`config.mk`:
```
export PLATFORM = asap7
export DESIGN_NAME = l80_io_port_bank
export DESIGN_NICKNAME = d
export VERILOG_FILES = /design/src/rtl/l80_io_pkg.sv /design/src/rtl/l80_io_port.sv /design/src/rtl/l80_io_port_bank.sv
export SDC_FILE = /design/constraint.sdc
export NUM_CORES = 1
export LEC_CHECK = 0
export CAP_MARGIN = 30
export CORE_MARGIN = 0.5
export CORE_UTILIZATION = 62
export CORNER = TC
export CTS_CLUSTER_SIZE = 25
export DETAILED_ROUTE_END_ITERATION = 12
export DONT_BUFFER_PORTS = 1
export PLACE_DENSITY_LB_ADDON = 0.2
export REMOVE_ABC_BUFFERS = 1
export SLEW_MARGIN = 10
export SYNTH_ARGS = -nofsm -noshare
export SYNTH_HDL_FRONTEND = slang
export SYNTH_SLANG_ARGS = --single-unit
```
`constraint.sdc`:
```
# times in ps, capacitances in fF
create_clock -name clock -period 260 [get_ports clock]
set_clock_uncertainty 5 [all_clocks]
set_input_delay 26 -clock clock [delete_from_list [all_inputs] [get_ports clock]]
set_output_delay 26 -clock clock [all_outputs]
set_load 2 [all_outputs]
```
`src/rtl/l80_io_pkg.sv`:
```
// Shared definitions for the light8080 io port bank: register offsets, edge modes,
// and the io-space address range check.
package l80_io_pkg;

    localparam logic [1:0] OFS_DATA  = 2'd0;
    localparam logic [1:0] OFS_DIR   = 2'd1;
    localparam logic [1:0] OFS_IEN   = 2'd2;
    localparam logic [1:0] OFS_IPEND = 2'd3;

    localparam int EDGE_RISE = 0;
    localparam int EDGE_FALL = 1;
    localparam int EDGE_BOTH = 2;

    function automatic logic addr_in_range(input logic [7:0] addr, input int base,
                                           input int num_ports);
        int a;
        a = {24'd0, addr};
        return (a >= base) && (a < base + 4 * num_ports);
    endfunction

endpackage

```
`src/rtl/l80_io_port.sv`:
```
// One io port slice: DATA/DIR registers, pad synchroniser and, when
// L80_IO_PORT_INTR_EN is defined, edge detection with IEN/IPEND registers.
module l80_io_port
    import l80_io_pkg::*;
#(
    parameter int PORT_W      = 8,
    parameter int SYNC_STAGES = 2,
    parameter int INT_EDGE    = 0
) (
    input  logic              clock,
    input  logic              reset,
    input  logic              wr_en,
    input  logic [1:0]        ofs,
    input  logic [7:0]        wdata,
    input  logic [PORT_W-1:0] pin_in,
    output logic [PORT_W-1:0] pin_out,
    output logic [PORT_W-1:0] pin_oe,
    output logic [7:0]        rdata,
    output logic              irq_req
);

    logic [PORT_W-1:0] sync_q [SYNC_STAGES];
    logic [PORT_W-1:0] pin_sync;
    logic [PORT_W-1:0] out_q;
    logic [PORT_W-1:0] oe_q;
    logic [PORT_W-1:0] ien_rd;
    logic [PORT_W-1:0] ipend_rd;

    always_ff @(posedge clock) begin
        if (reset) begin
            for (int i = 0; i < SYNC_STAGES; i++) sync_q[i] <= '0;
        end else begin
            sync_q[0] <= pin_in;
            for (int i = 1; i < SYNC_STAGES; i++) sync_q[i] <= sync_q[i-1];
        end
    end

    assign pin_sync = sync_q[SYNC_STAGES-1];

    always_ff @(posedge clock) begin
        if (reset) begin
            out_q <= '0;
            oe_q  <= '0;
        end else if (wr_en) begin
            if (ofs == OFS_DATA) out_q <= wdata[PORT_W-1:0];
            if (ofs == OFS_DIR)  oe_q  <= wdata[PORT_W-1:0];
        end
    end

    assign pin_out = out_q;
    assign pin_oe  = oe_q;

`ifdef L80_IO_PORT_INTR_EN
    logic [PORT_W-1:0] dly_q;
    logic [PORT_W-1:0] ien_q;
    logic [PORT_W-1:0] ipend_q;
    logic [PORT_W-1:0] edge_hit;
    logic [PORT_W-1:0] w1c;

    always_comb begin
        edge_hit = pin_sync & ~dly_q;
        case (INT_EDGE)
            EDGE_FALL: edge_hit = ~pin_sync & dly_q;
            EDGE_BOTH: edge_hit = pin_sync ^ dly_q;
            default:   edge_hit = pin_sync & ~dly_q;
        endcase
    end

    assign w1c = (wr_en && ofs == OFS_IPEND) ? wdata[PORT_W-1:0] : '0;

    // A new edge is ORed in after the clear, so it survives a simultaneous W1C.
    always_ff @(posedge clock) begin
        if (reset) begin
            dly_q   <= '0;
            ien_q   <= '0;
            ipend_q <= '0;
        end else begin
            dly_q   <= pin_sync;
            ipend_q <= (ipend_q & ~w1c) | edge_hit;
            if (wr_en && ofs == OFS_IEN) ien_q <= wdata[PORT_W-1:0];
        end
    end

    assign ien_rd   = ien_q;
    assign ipend_rd = ipend_q;
    assign irq_req  = |(ipend_q & ien_q);
`else
    assign ien_rd   = '0;
    assign ipend_rd = '0;
    assign irq_req  = 1'b0;
`endif

    always_comb begin
        rdata = '0;
        case (ofs)
            OFS_DATA:  rdata[PORT_W-1:0] = pin_sync;
            OFS_DIR:   rdata[PORT_W-1:0] = oe_q;
            OFS_IEN:   rdata[PORT_W-1:0] = ien_rd;
            default:   rdata[PORT_W-1:0] = ipend_rd;
        endcase
    end

endmodule

```
`src/rtl/l80_io_port_bank.sv`:
```
// Bank of NUM_PORTS bidirectional io ports on the light8080 io bus.
// Pin edge interrupts are built only when L80_IO_PORT_INTR_EN is defined.
module l80_io_port_bank
    import l80_io_pkg::*;
#(
    parameter int         NUM_PORTS   = 2,
    parameter int         PORT_W      = 8,
    parameter logic [7:0] BASE_ADDR   = 8'h84,
    parameter int         SYNC_STAGES = 2,
    parameter int         INT_EDGE    = 0
) (
    input  logic                        clock,
    input  logic                        reset,
    input  logic [7:0]                  io_addr,
    input  logic                        io_sel,
    input  logic                        io_wr,
    input  logic                        io_rd,
    input  logic [7:0]                  io_din,
    output logic [7:0]                  io_dout,
    output logic                        io_hit,
    input  logic [NUM_PORTS*PORT_W-1:0] pin_in,
    output logic [NUM_PORTS*PORT_W-1:0] pin_out,
    output logic [NUM_PORTS*PORT_W-1:0] pin_oe,
    output logic                        irq
);

    if ({24'd0, BASE_ADDR} + 4 * NUM_PORTS > 256) begin : g_range_err
        $error("l80_io_port_bank: BASE_ADDR + 4*NUM_PORTS exceeds the io space");
    end

    // Bus handshake: io_sel qualifies io_wr/io_rd; each strobe is acted on at the
    // single clock edge where it is high, with no wait states or backpressure.
    logic       sel_hit;
    logic [7:0] rel_addr;
    logic [5:0] port_idx;
    logic [1:0] reg_ofs;
    logic [7:0] rd_mux;
    logic [7:0] port_rdata [NUM_PORTS];
    logic [NUM_PORTS-1:0] port_irq;

    assign sel_hit  = io_sel & addr_in_range(io_addr, {24'd0, BASE_ADDR}, NUM_PORTS);
    assign rel_addr = io_addr - BASE_ADDR;
    assign port_idx = rel_addr[7:2];
    assign reg_ofs  = rel_addr[1:0];

    for (genvar p = 0; p < NUM_PORTS; p++) begin : g_port
        logic wr_en;
        assign wr_en = sel_hit & io_wr & (port_idx == 6'(p));

        l80_io_port #(
            .PORT_W      (PORT_W),
            .SYNC_STAGES (SYNC_STAGES),
            .INT_EDGE    (INT_EDGE)
        ) u_port (
            .clock   (clock),
            .reset   (reset),
            .wr_en   (wr_en),
            .ofs     (reg_ofs),
            .wdata   (io_din),
            .pin_in  (pin_in[p*PORT_W +: PORT_W]),
            .pin_out (pin_out[p*PORT_W +: PORT_W]),
            .pin_oe  (pin_oe[p*PORT_W +: PORT_W]),
            .rdata   (port_rdata[p]),
            .irq_req (port_irq[p])
        );
    end

    always_comb begin
        rd_mux = '0;
        for (int p = 0; p < NUM_PORTS; p++) begin
            if (port_idx == 6'(p)) rd_mux = port_rdata[p];
        end
    end

    always_ff @(posedge clock) begin
        if (reset) begin
            io_dout <= '0;
            io_hit  <= 1'b0;
            irq     <= 1'b0;
        end else begin
            io_hit <= sel_hit;
            irq    <= |port_irq;
            if (sel_hit && io_rd) io_dout <= rd_mux;
        end
    end

endmodule

```
* Word-level counts from Yosys, hierarchy flattened *
Memory sizes are Yosys's and may differ from the RTL's.
Index checks and enable logic that the tools add are counted.

storage, ports and cells
  register bits after elaboration = 41
  RAM bits = 32
  input port bits = 37
  output and inout bits = 42
  logic and storage cells = 40
  memories = 2

memory list
  memory                   words  width  rd ports  clocked after Yosys merged registers in  write ports  RTL line           text
  g_port[0].u_port.sync_q  2      8      2         0                                        2            l80_io_port.sv:22  logic [PORT_W-1:0] sync_q [SYNC_STAGES];
  g_port[1].u_port.sync_q  2      8      2         0                                        2            l80_io_port.sv:22

cells by class
  add/subtract/negate cells = 1
  $lt $le $gt $ge = 2
  eq/ne operators = 2
  mux-type cells = 11
  bitwise gates (word level) = 8
  reduce and logical (&&, ||, !) cells = 8

operators by type and width
  operator                                                               count
  8-bit 2-to-1 mux                                                       6
  8-bit case mux with 2 select lines                                     2
  8-bit >= comparator, second input constant                             1
  8-bit < comparator, second input constant                              1
  2-bit AND reduction                                                    4
  8-bit subtractor, second input constant                                1
  6-bit by 1-bit equality test with 1-bit output, second input constant  1
  6-bit logical NOT                                                      1
  1-bit AND                                                              4
  1-bit bitwise OR                                                       4
  1-bit 2-to-1 mux                                                       3
  2-bit by 1-bit equality test with 1-bit output, second input constant  1
  1-bit logical AND                                                      2
  2-bit logical NOT                                                      1

* Longest topological paths before layout *
Gate-level depths: netlist (run 1).

  word-level depth = 6
  mapped depth = 7
  depth with buffers taken out = 4

* Cells and area by module *
Synthesis (run 1) repeated with hierarchy kept, for this count alone.

unflattened totals
  cells, all modules = 339
  area total of the unflattened synthesis = 46.875 µm²

by module, submodules not included
  module            times used  cells an instance  area each (µm²)  seq. area each (µm²)
  l80_io_port       2           139                19.464           9.331
  l80_io_port_bank  1           61                 7.946            2.916

* Worst setup path after synthesis (run 1) *
No wires, ideal clock.

  path type = input port to flip-flop
  start = in io_addr[5]
  end = reg g_port[1].u_port.oe_q[0]
  setup time = 20.2 ps
  data arrival time = 207.8 ps
  required time = 234.8 ps
  setup slack = 27.1 ps
  stages = 6
  buffers on the path = 2
  cell sequence = OR2x2 -> OR5x1 -> BUFx3 -> BUFx3 -> NOR3x1 -> OA211x2

between the ends
  cells in the longest elaborated chain, start to end = 6
  elaborated cells between the ends (all ways) = 9
  classes of those cells = add/sub: 1; order compare: 2; eq/ne: 1; bitwise: 3; reduce/logical: 2

ends and longest elaborated chain
  item                                                              RTL line                text
  start, declared                                                   l80_io_port_bank.sv:14  input logic [7:0] io_addr,
  8-bit >= comparator / 8-bit < comparator (equally long branches)  l80_io_pkg.sv:18        return (a >= base) && (a < base + 4 * num_ports);
  1-bit logical AND                                                 l80_io_pkg.sv:18
  1-bit AND                                                         l80_io_port_bank.sv:41  assign sel_hit = io_sel & addr_in_range(io_addr, {24'd0, BASE_ADDR}, NUM_PORTS);
  1-bit AND                                                         l80_io_port_bank.sv:48  assign wr_en = sel_hit & io_wr & (port_idx == 6'(p));
  1-bit AND (*)                                                     l80_io_port_bank.sv:48
  2-bit AND reduction (no source line) (*)                          -
  end signal, assigned                                              l80_io_port.sv:46       if (ofs == OFS_DIR) oe_q <= wdata[PORT_W-1:0];
  end, declared                                                     l80_io_port.sv:25       logic [PORT_W-1:0] oe_q;

Every way passes the cells marked *; elsewhere a longest branch is shown, timed or not.
A chain may end at the register's enable or synchronous reset.

* Worst setup path in the final report (run 1) *
  start = reg g_port[1].u_port.oe_q[6]
  end = reg io_dout[6]

between the ends
  cells in the longest elaborated chain, start to end = 2

ends and longest elaborated chain
  item                                RTL line                text
  8-bit case mux with 2 select lines  l80_io_port.sv:95       case (ofs)
  8-bit 2-to-1 mux                    l80_io_port_bank.sv:71  if (port_idx == 6'(p)) rd_mux = port_rdata[p];
  end signal, assigned                l80_io_port_bank.sv:83  if (sel_hit && io_rd) io_dout <= rd_mux;
  end, declared                       l80_io_port_bank.sv:19  output logic [7:0] io_dout,

No other way between the ends.

==> reports/results.ini, run 1 <==
[status]
outcome=finished, final reports clean

[clock_tree]
cts_buffers=9
cts_resized=0
clkTransAtPathRegs_ps=39
clk_path_buf_depth=2
cts_tree=done
insertion_delay_ps=64
cts_root_buf=BUFx2
postCtsSetupRepairBufs=0
clock_sinks=73
cts_max_level=3

[critical_path]
worstSetupPathType=flop to flop
reg2reg_slack_ps=70
rr_startpoint=g_port[1].u_port.pin_oe[6]$_SDFFE_PP0P_
startpoint_type=flop
r2r_end=io_dout[6]$_SDFFE_PP0P_
endpoint_kind=flop
r2r_cells=5
crit_path_end=io_dout[6]$_SDFFE_PP0P_
arrival_ps=233
crit_start=g_port[1].u_port.pin_oe[6]$_SDFFE_PP0P_
required_ps=303
cp_max_fo=2

[pwr]
p_sw_uw=152
ir_drop_mv=3.72
power_uw=630
leakage_nw=45.5
switching_share=0.241
powerDensity_nw_per_um2=11900
clkPwrFrac=0.376
combPwrFrac=0.088
power_frac_seq=0.536
p_int_uw=478

[global_route]
grt-ovfl-total=0
grt_pass1_wl_mm=1.37
grtUsageTotal=0.121
grt_max_degree=49
grt_pass1_vias=2980

[timing]
hold_violations=0
setup_violations=0
final.min_clock_period_ps=190
relSlewSlack=0.560
timing.fmax_mhz=5270
slew_violations=0
rsz0062_at_grt=false
worstMarginPinSlew_ps=141
final.period_utilization=0.730

[floorplan]
initial_core_util=0.637
die_w_um=9.54
io_pins=79
die_height_um=9.54
die-area_um2=90.9
core_um2=71.0
rows=31

[logic_synthesis]
syn_area_um2=45.2
syn_area_per_cell_um2=0.138
synth_cell_types=25
synth-simple-area-share=0.241
synth_fa_ha_area_frac=0
synthXorXnorAreaFrac=0
yosys_warnings=1
synth_seq_cells=73
synth_compound_area_frac=0.173
synth_comb_area_leader=simple AND/OR/NAND/NOR gates
ys_seq_area_frac=0.471
syn_inst=327

[detailed_routing]
wl_m3_um=426
drc=0
wl_m4_um=95
num_vias=3293
drt-total-wl_um=869
antenna_left=0
m2_length_um=311
drt-initial-drc-count=57
routedWlPerCell_um=1.85
drt-pass1-iter-count=3
via_per_inst=6.99

[job]
maxCapViolCount=0

[layout]
layout.nets=441
layout-drive-gt1-share=0.452
fillCellCount=349
syn_to_final_growth_pct=16.8
num_antenna_cells=0
fin_area_um2=52.8

[min_path]
hold_path_class=primary input to flop

[place]
hpwl_um=526
gp_congestion=0.523
postPlaceCellArea_um2=44.6
port_buffers=0

-- registers in the layout, indices dropped and copies added, names as in the netlist --
name / cells
io_hit: 1
io_dout: 8
g_port.u_port.pin_oe: 16
g_port.u_port.pin_out: 16
g_port.u_port.sync_q: 32
-- layer usage --
metal,track usage,share of wire
M5,0.0445,0.040
M3,0.245,0.49
M4,0.0363,0.11
M7,0,0
M2,0.267,0.36
M6,0,0
-- logic make-up after synthesis --
family,Yosys count
flops,73
compound gates,65
simple gates,113
other cells,1
buf+inv,75
-- per-stage QoR --
stage          hold WS (ps)  setup TNS (ps)  utilization  setup WS (ps)  instances
3_3_place_gp           17.9               0        0.629           25.4        368
2_1_floorplan          15.7            -713            -          -25.3        300
3_5_place_dp           19.1               0        0.629           19.7        368
6_report               3.34               0        0.744           70.1        471
5_1_grt                1.74               0        0.744           64.5        471
4_1_cts              0.0945               0        0.735           71.8        462
-- worst min path at each step --
stage          cells past startpoint                                        end       start  slack (ps)
6_report                           2  g_port[1].u_port.sync_q[0][10]$_SDFF_PP0_       reset           3
5_1_grt                            4                    io_dout[1]$_SDFFE_PP0P_  io_addr[0]           2
4_1_cts                            4   g_port[1].u_port.sync_q[0][5]$_SDFF_PP0_  pin_in[13]        0.09
3_5_place_dp                       1    g_port[1].u_port.pin_oe[2]$_SDFFE_PP0P_       reset          19
3_3_place_gp                       1    g_port[1].u_port.pin_oe[2]$_SDFFE_PP0P_       reset          18
2_1_floorplan                      1    g_port[1].u_port.pin_oe[2]$_SDFFE_PP0P_       reset          16
-- power groups by stage --
stage	clock, mW	combinational (mW)	sequential (mW)
floorplan	0	0.0250	0.352
global placement	0	0.0284	0.352
detailed placement	0	0.0286	0.352
CTS	0.237	0.0522	0.337
global route	0.247	0.0578	0.337
finish	0.237	0.0554	0.337
-- synthesized netlist by cell type --
library cell / n / area share
NOR3x1: 4 / 0.014
BUFx6f: 5 / 0.016
OR3x1: 9 / 0.017
BUFx12f: 3 / 0.017
BUFx3: 6 / 0.012
OA211x2: 39 / 0.10
BUFx2: 12 / 0.019
AOI221x1: 8 / 0.036
DFFHQNx1: 73 / 0.47
NAND2x1: 4 / 0.0077
AO21x1: 16 / 0.031
AOI21x1: 1 / 0.0026
TIELOx1: 1 / 0.00097
AND2x4: 1 / 0.0032
NOR2x1: 18 / 0.035
OR5x1: 4 / 0.010
INVx1: 47 / 0.045
AND2x2: 32 / 0.062
OR4x1: 35 / 0.079
BUFx4f: 1 / 0.0026
INVx2: 1 / 0.0013
OAI21x1: 1 / 0.0026
AND4x1: 2 / 0.0045
OR2x2: 3 / 0.0058
AND3x1: 1 / 0.0019
-- area by class of cell --
class / count / area, um2 / area share
flip-flops and latches: 73 / 21.3 / 0.403
multi-input cells: 178 / 18.7 / 0.354
repair buffers: 93 / 6.98 / 0.132
inverters: 48 / 2.11 / 0.0400
well taps: 62 / 1.81 / 0.0342
clock buffers: 12 / 1.50 / 0.0284
clock inverters: 4 / 0.350 / 0.00663
tie cells: 1 / 0.0437 / 0.000829
-- timing repair --
action	in CTS	in global routing
setup endpoints to repair	0	0
hold endpoints to repair	73	9
hold buffers	78	9
-- layout by cell type, fill, tap and decap left out, types with 8 or more instances in the layout --
cell type | Yosys | layout
NOR2x1 | 18 | 18
INVx1 | 47 | 47
AOI221x1 | 8 | 8
OR4x1 | 35 | 35
OA211x2 | 39 | 39
OR3x1 | 9 | 9
AND2x2 | 32 | 32
AO21x1 | 16 | 16
DFFHQNx1 | 73 | 73
BUFx2 | 12 | 96
-- critical path, stage by stage, from the launching register on --
cell and delay (ps):
DFFHQNx1 60, AND2x2 25, AO21x1 21, OR3x1 29, BUFx2 20, AOI221x1 13
Note: power is estimated with default switching activity, not from simulation.
==> run 2, diff against run 1 <==
CORE_UTILIZATION = 56   (was 62)
clock period = 160 ps   (was 260 ps; I/O delays follow)
==> reports/results.ini, run 2 (same netlist as run 1, synthesis figures left out) <==
[global_route]
grt_pass1_vias=3345  ; +12%
grt_pass1_wl_mm=1.49  ; +9.0%
grtUsageTotal=0.118  ; -0.00298
grt-ovfl-total=0  ; unchanged
grt_max_degree=49  ; unchanged

[pwr]
leakage_nw=55.0  ; +21%
powerDensity_nw_per_um2=18000  ; +51%
ir_drop_mv=5.81  ; +56%
power_mw=1.03  ; +64%

[min_path]
hold_end=g_port[1].u_port.pin_oe[2]$_SDFFE_PP0P_
worst_hold_startpoint=io_addr[0]
hold_path_class=primary input to flop
hold_depth=5  ; +3

[clock_tree]
cts_max_level=3  ; unchanged
cts_buffers=9  ; unchanged
clk_path_buf_depth=2  ; unchanged
cts_tree=done
clkTransAtPathRegs_ps=37  ; about the same
cts_root_buf=BUFx2
insertion_delay_ps=64  ; about the same
clock_sinks=73  ; unchanged

[floorplan]
die_height_um=9.98  ; +4.7%
initial_core_util=0.569  ; -0.0676
rows=33  ; +6.5%
io_pins=79  ; unchanged
die_w_um=9.98  ; +4.7%
core_um2=79.4  ; +12%
die-area_um2=99.6  ; +9.6%

[detailed_routing]
drc=0  ; unchanged
drt-initial-drc-count=75  ; +32%
routedWlPerCell_um=1.76  ; -4.5%
m2_length_um=326  ; +4.8%
num_vias=3406  ; +3.4%
drt-total-wl_um=907  ; +4.4%
top_layer=M5
via_per_inst=6.61  ; -5.4%
drt-pass1-iter-count=4  ; +1
antenna_left=0  ; unchanged
wl_m3_um=457  ; +7.3%
wl_m4_um=88  ; -7.4%

[critical_path]
rr_startpoint=g_port[0].u_port.pin_oe[1]$_SDFFE_PP0P_
worstSetupPathType=flop to primary output
arrival_ps=174  ; -59 ps
r2r_cells=5  ; unchanged
startpoint_type=flop
cp_max_fo=2  ; unchanged
reg2reg_slack_ps=-31  ; -101 ps
endpoint_kind=primary output
required_ps=139  ; -164 ps
r2r_end=io_dout[1]$_SDFFE_PP0P_

[timing]
fin_tns_setup_ps=-491  ; -491 ps
final.period_utilization=1.22
setup_violations=38  ; +38
hold_violations=0  ; unchanged
setup_ws_ps=-34.9  ; -105 ps
timing.fmax_mhz=5130
worstMarginPinSlew_ps=90.2  ; -50.5 ps
relSlewSlack=0.718  ; +0.158
rsz0062_at_grt=true
slew_violations=0  ; unchanged
final.min_clock_period_ps=195

[layout]
num_antenna_cells=0  ; unchanged
final_common_cell=BUFx2
syn_to_final_growth_pct=26.8
fillCellCount=427  ; +22%
layout_common_cells=110 x BUFx2, 73 x DFFHQNx1, 39 x INVx2, 39 x OA211x2, 35 x OR4x1
layout.nets=482  ; +9.3%
largest_reg_flops=32  ; unchanged
layout-drive-gt1-share=0.588  ; +0.136
top_register=g_port.u_port.sync_q

[job]
maxCapViolCount=0  ; unchanged

[status]
outcome=finished with violations
violations=negative setup slack

[place]
gp_congestion=0.536  ; +2.6%
port_buffers=0  ; unchanged
hpwl_um=534  ; +1.6%

## run 2: worst max path at each step
stage	to	depth (start not counted)	slack, ps	from
2_1_floorplan	g_port[0].u_port.pin_oe[0]$_SDFFE_PP0P_	4	-115	io_addr[5]
3_3_place_gp	g_port[0].u_port.pin_oe[3]$_SDFFE_PP0P_	5	-62	io_addr[5]
3_5_place_dp	g_port[0].u_port.pin_oe[5]$_SDFFE_PP0P_	5	-63	io_addr[5]
4_1_cts	pin_oe[11]	3	-36	g_port[1].u_port.pin_oe[3]$_SDFFE_PP0P_
5_1_grt	pin_oe[9]	3	-43	g_port[1].u_port.pin_oe[1]$_SDFFE_PP0P_
6_report	pin_oe[9]	3	-35	g_port[1].u_port.pin_oe[1]$_SDFFE_PP0P_
## run 2: metrics by stage
step / instances / area (um2) / util / setup slack (ps) / hold slack, ps
CTS: 512 / 56.9 / 0.717 / -35.5 / 0.124
finish: 515 / 57.3 / 0.722 / -34.9 / 1.09
detailed placement: 388 / 46.3 / 0.584 / -63.3 / 7.59
global placement: 388 / 46.3 / 0.584 / -62.2 / 8.39
global route: 515 / 57.3 / 0.722 / -43.4 / 0.248
floorplan: 300 / 42.2 / - / -115 / 5.71
## run 2: power breakdown
| part | internal, mW | total, mW | switching [mW] | leakage (nW) |
|---|---|---|---|---|
| Combinational | 0.0564 | 0.102 | 0.0458 | 36.5 |
| Sequential | 0.544 | 0.549 | 0.00466 | 16.2 |
| Clock | 0.188 | 0.382 | 0.194 | 2.29 |
| Total | 0.788 | 1.03 | 0.244 | 55.0 |
## run 2: what timing repair did
action,4_1_cts,5_1_grt
endpoints found under the hold margin,73,6
resized for setup,38,6
hold buffers,99,2
endpoints found under the setup margin,46,49
setup buffers,10,1
pin swaps,14,4
## run 2: final cells by class
type | instances | area, um2 | share of cell area
clock buffers | 13 | 1.62 | 0.0283
clock inverters | 2 | 0.175 | 0.00305
well taps | 66 | 1.92 | 0.0336
multi-input cells | 178 | 18.7 | 0.327
inverters | 48 | 2.70 | 0.0471
tie cells | 1 | 0.0437 | 0.000764
flip-flops and latches | 73 | 21.3 | 0.372
repair buffers | 134 | 10.8 | 0.189
## run 2: layer usage
metal	GRT usage	vias to the layer above
M1	-	1362
M2	0.255	1782
M3	0.244	204
M4	0.0416	58
M5	0.0342	0
M6	0	0
M7	0	-
## run 2: critical path: stages (launching register included)
cell      delay (ps)
DFFHQNx1          61
BUFx3             23
INVx2              9
BUFx6f            16
==> run 3, diff against run 2 <==
ABC_AREA = 1   (was not set)
CORE_ASPECT_RATIO = 0.75   (was not set)
CORE_UTILIZATION = 57   (was 56)
CTS_CLUSTER_SIZE = 12   (was 25)
==> reports/results.ini, run 3 <==
[layout]
fin_cells=581  ; +13%
top_register=g_port.u_port.sync_q
syn_to_final_growth_pct=33.6
layout-drive-gt1-share=0.522  ; -0.0659
layout_common_cells=106 x BUFx2, 73 x DFFHQNx1, 61 x BUFx3, 42 x AOI21x1
multi_input_area_um2=24.3  ; +30%
largest_reg_flops=32  ; unchanged
fin_area_um2=68.3  ; +19%
final_common_cell=BUFx2
fillCellCount=404  ; -5.4%
num_antenna_cells=0  ; unchanged
register_area_um2=21.3  ; unchanged
layout.nets=554  ; +15%

[clock_tree]
clkTransAtPathRegs_ps=24  ; -14 ps
cts_buffers=9  ; unchanged
cts_root_buf=BUFx4
cts_max_level=3  ; unchanged
clock_sinks=73  ; unchanged
clk_path_buf_depth=2  ; unchanged
insertion_delay_ps=64  ; about the same
cts_tree=done

[critical_path]
slowest_delay_ps=60  ; about the same
cp_max_fo=2  ; unchanged
reg2reg_slack_ps=1  ; +32 ps
endpoint_kind=primary output
required_ps=139  ; about the same
worstSetupPathType=flop to primary output
worstPathCellList=INVx2 > BUFx3
startpoint_type=flop
cp_slowest_cell=DFFHQNx1
r2r_cells=5  ; unchanged
arrival_ps=158  ; -15 ps

[logic_synthesis]
ys_seq_area_frac=0.416  ; -0.0548
syn_area_per_cell_um2=0.146  ; +5.4%
synth_top_cell_area_share=0.416  ; -0.0548
synth_cell_types=22  ; -12%
syn_inst=351  ; +7.3%
yosys_warnings=1  ; unchanged
synth_seq_cells=73  ; unchanged
syn_area_um2=51.1  ; +13%
synth.largest_area_cell=DFFHQNx1
synth.cells.most_frequent=73 x DFFHQNx1, 50 x INVx1, 42 x AOI21x1, 40 x OAI21x1, 35 x NAND3x1
synth_area_leaders=DFFHQNx1 42%, NAND3x1 11%, AOI21x1 9.6%, OAI21x1 9.1%, OAI22x1 4.6%
async_flop_share=0  ; unchanged
synth.most_common_cell=DFFHQNx1
ys.flop_type=DFFHQNx1

[timing]
worstMarginPinSlew_ps=112  ; +21.4 ps
slew_violations=0  ; unchanged
final.period_utilization=1.12  ; -0.0961
rsz0062_at_grt=true
fin_tns_setup_ps=-253  ; +239 ps
relSlewSlack=0.651  ; -0.0669
hold_violations=0  ; unchanged
final.min_clock_period_ps=179  ; -15.4 ps
timing.fmax_mhz=5570  ; +8.6%
setup_ws_ps=-19.5  ; +15.4 ps
setup_violations=16  ; -58%

[detailed_routing]
drt-pass1-iter-count=2  ; -2
routedWlPerCell_um=1.69  ; -4.3%
wl_m3_um=506  ; +11%
drc=0  ; unchanged
drt-initial-drc-count=31  ; -59%
via_per_inst=6.36  ; -3.8%
wl_m4_um=97  ; +10%
m2_length_um=347  ; +6.4%
antenna_left=0  ; unchanged
num_vias=3697  ; +8.5%
drt-total-wl_um=979  ; +7.9%

[global_route]
grt_max_degree=51  ; +4.1%
grtUsageTotal=0.113  ; -0.00532
grt_pass1_vias=3571  ; +6.8%
grt_pass1_wl_mm=1.57  ; +5.6%
grt-ovfl-total=0  ; unchanged

[min_path]
hold_depth=4  ; -1
hold_path_class=primary input to flop

[status]
violations=negative setup slack
outcome=finished with violations

[floorplan]
io_pins=79  ; unchanged
core_um2=87.9  ; +11%
die_w_um=11.9  ; +20%
die_height_um=9.20  ; -7.8%
rows=30  ; -9.1%
die-area_um2=110  ; +10%
initial_core_util=0.582  ; +0.0125

[pwr]
powerDensity_nw_per_um2=16000  ; -11%
ir_drop_mv=7.33  ; +26%
leakage_nw=69.7  ; +27%
power_mw=1.10  ; +6.1%

[job]
maxCapViolCount=0  ; unchanged

[place]
port_buffers=0  ; unchanged
hpwl_um=638  ; +19%
post-place-cells=423  ; +9.0%
gp_congestion=0.536  ; unchanged
postPlaceCellArea_um2=54.5  ; +18%

==> run 3: final cells by class <==
class / instances / share of cell area
tie cells: 1 / 0.000640
multi-input cells: 194 / 0.355
well taps: 60 / 0.0256
inverters: 50 / 0.0405
flip-flops and latches: 73 / 0.311
repair buffers: 188 / 0.236
clock buffers: 13 / 0.0275
clock inverters: 2 / 0.00256
==> run 3: through the flow <==
stage	hold slack, ps	utilization	setup slack, ps
5_1_grt	0.0192	0.777	-25.5
3_3_place_gp	13.6	0.620	-40.4
3_5_place_dp	13.6	0.620	-42.5
2_1_floorplan	5.71	-	-167
6_report	1.10	0.777	-19.5
4_1_cts	-16.4	0.760	-19.4
==> run 3: path summary, 6_finish.rpt <==
kind                                            start                                        end
max           g_port[1].u_port.pin_oe[5]$_SDFFE_PP0P_                                 pin_oe[13]
min                                         io_din[3]   g_port[1].u_port.pin_out[3]$_SDFFE_PP0P_
max reg2reg   g_port[1].u_port.pin_oe[1]$_SDFFE_PP0P_                    io_dout[1]$_SDFFE_PP0P_
min reg2reg  g_port[1].u_port.sync_q[0][7]$_SDFF_PP0_  g_port[1].u_port.sync_q[0][15]$_SDFF_PP0_
==> run 3: critical path: cells and delay by family (launching register included) <==
| kind | cells | cell delay [ps] |
|---|---|---|
| DFF | 1 | 60 |
| buffers and inverters | 2 | 35 |
==> run 3: power breakdown <==
group	total (mW)	leakage, nW	internal, mW	switching, mW
clock	0.426	2.75	0.233	0.193
combinational	0.119	50.7	0.0546	0.0646
sequential	0.551	16.2	0.546	0.00523
total	1.10	69.7	0.833	0.263
==> run 3: cells by family after synthesis <==
kind of cell / count (synthesis) / synth area share
AOI/OAI and AO/OA: 106 / 0.255
DFF: 73 / 0.416
and+or+nand+nor: 88 / 0.219
buffers and inverters: 83 / 0.108
other: 1 / 0.000855
==> run 3: repair_timing <==
| action | CTS | global route |
|---|---|---|
| endpoints found under the setup margin | 20 | 40 |
| hold endpoints to repair | 73 | 4 |
| hold buffers | 101 | 6 |
| setup buffers | 29 | 7 |
| pin swaps | 0 | 6 |
==> run 3: layer usage <==
metal | global-route usage | vias up | share of wire
M1 | - | 1477 | -
M2 | 0.244 | 1974 | 0.35
M3 | 0.236 | 200 | 0.52
M4 | 0.0442 | 46 | 0.099
M5 | 0.0252 | 0 | 0.028
M6 | 0 | 0 | 0
M7 | 0 | - | 0
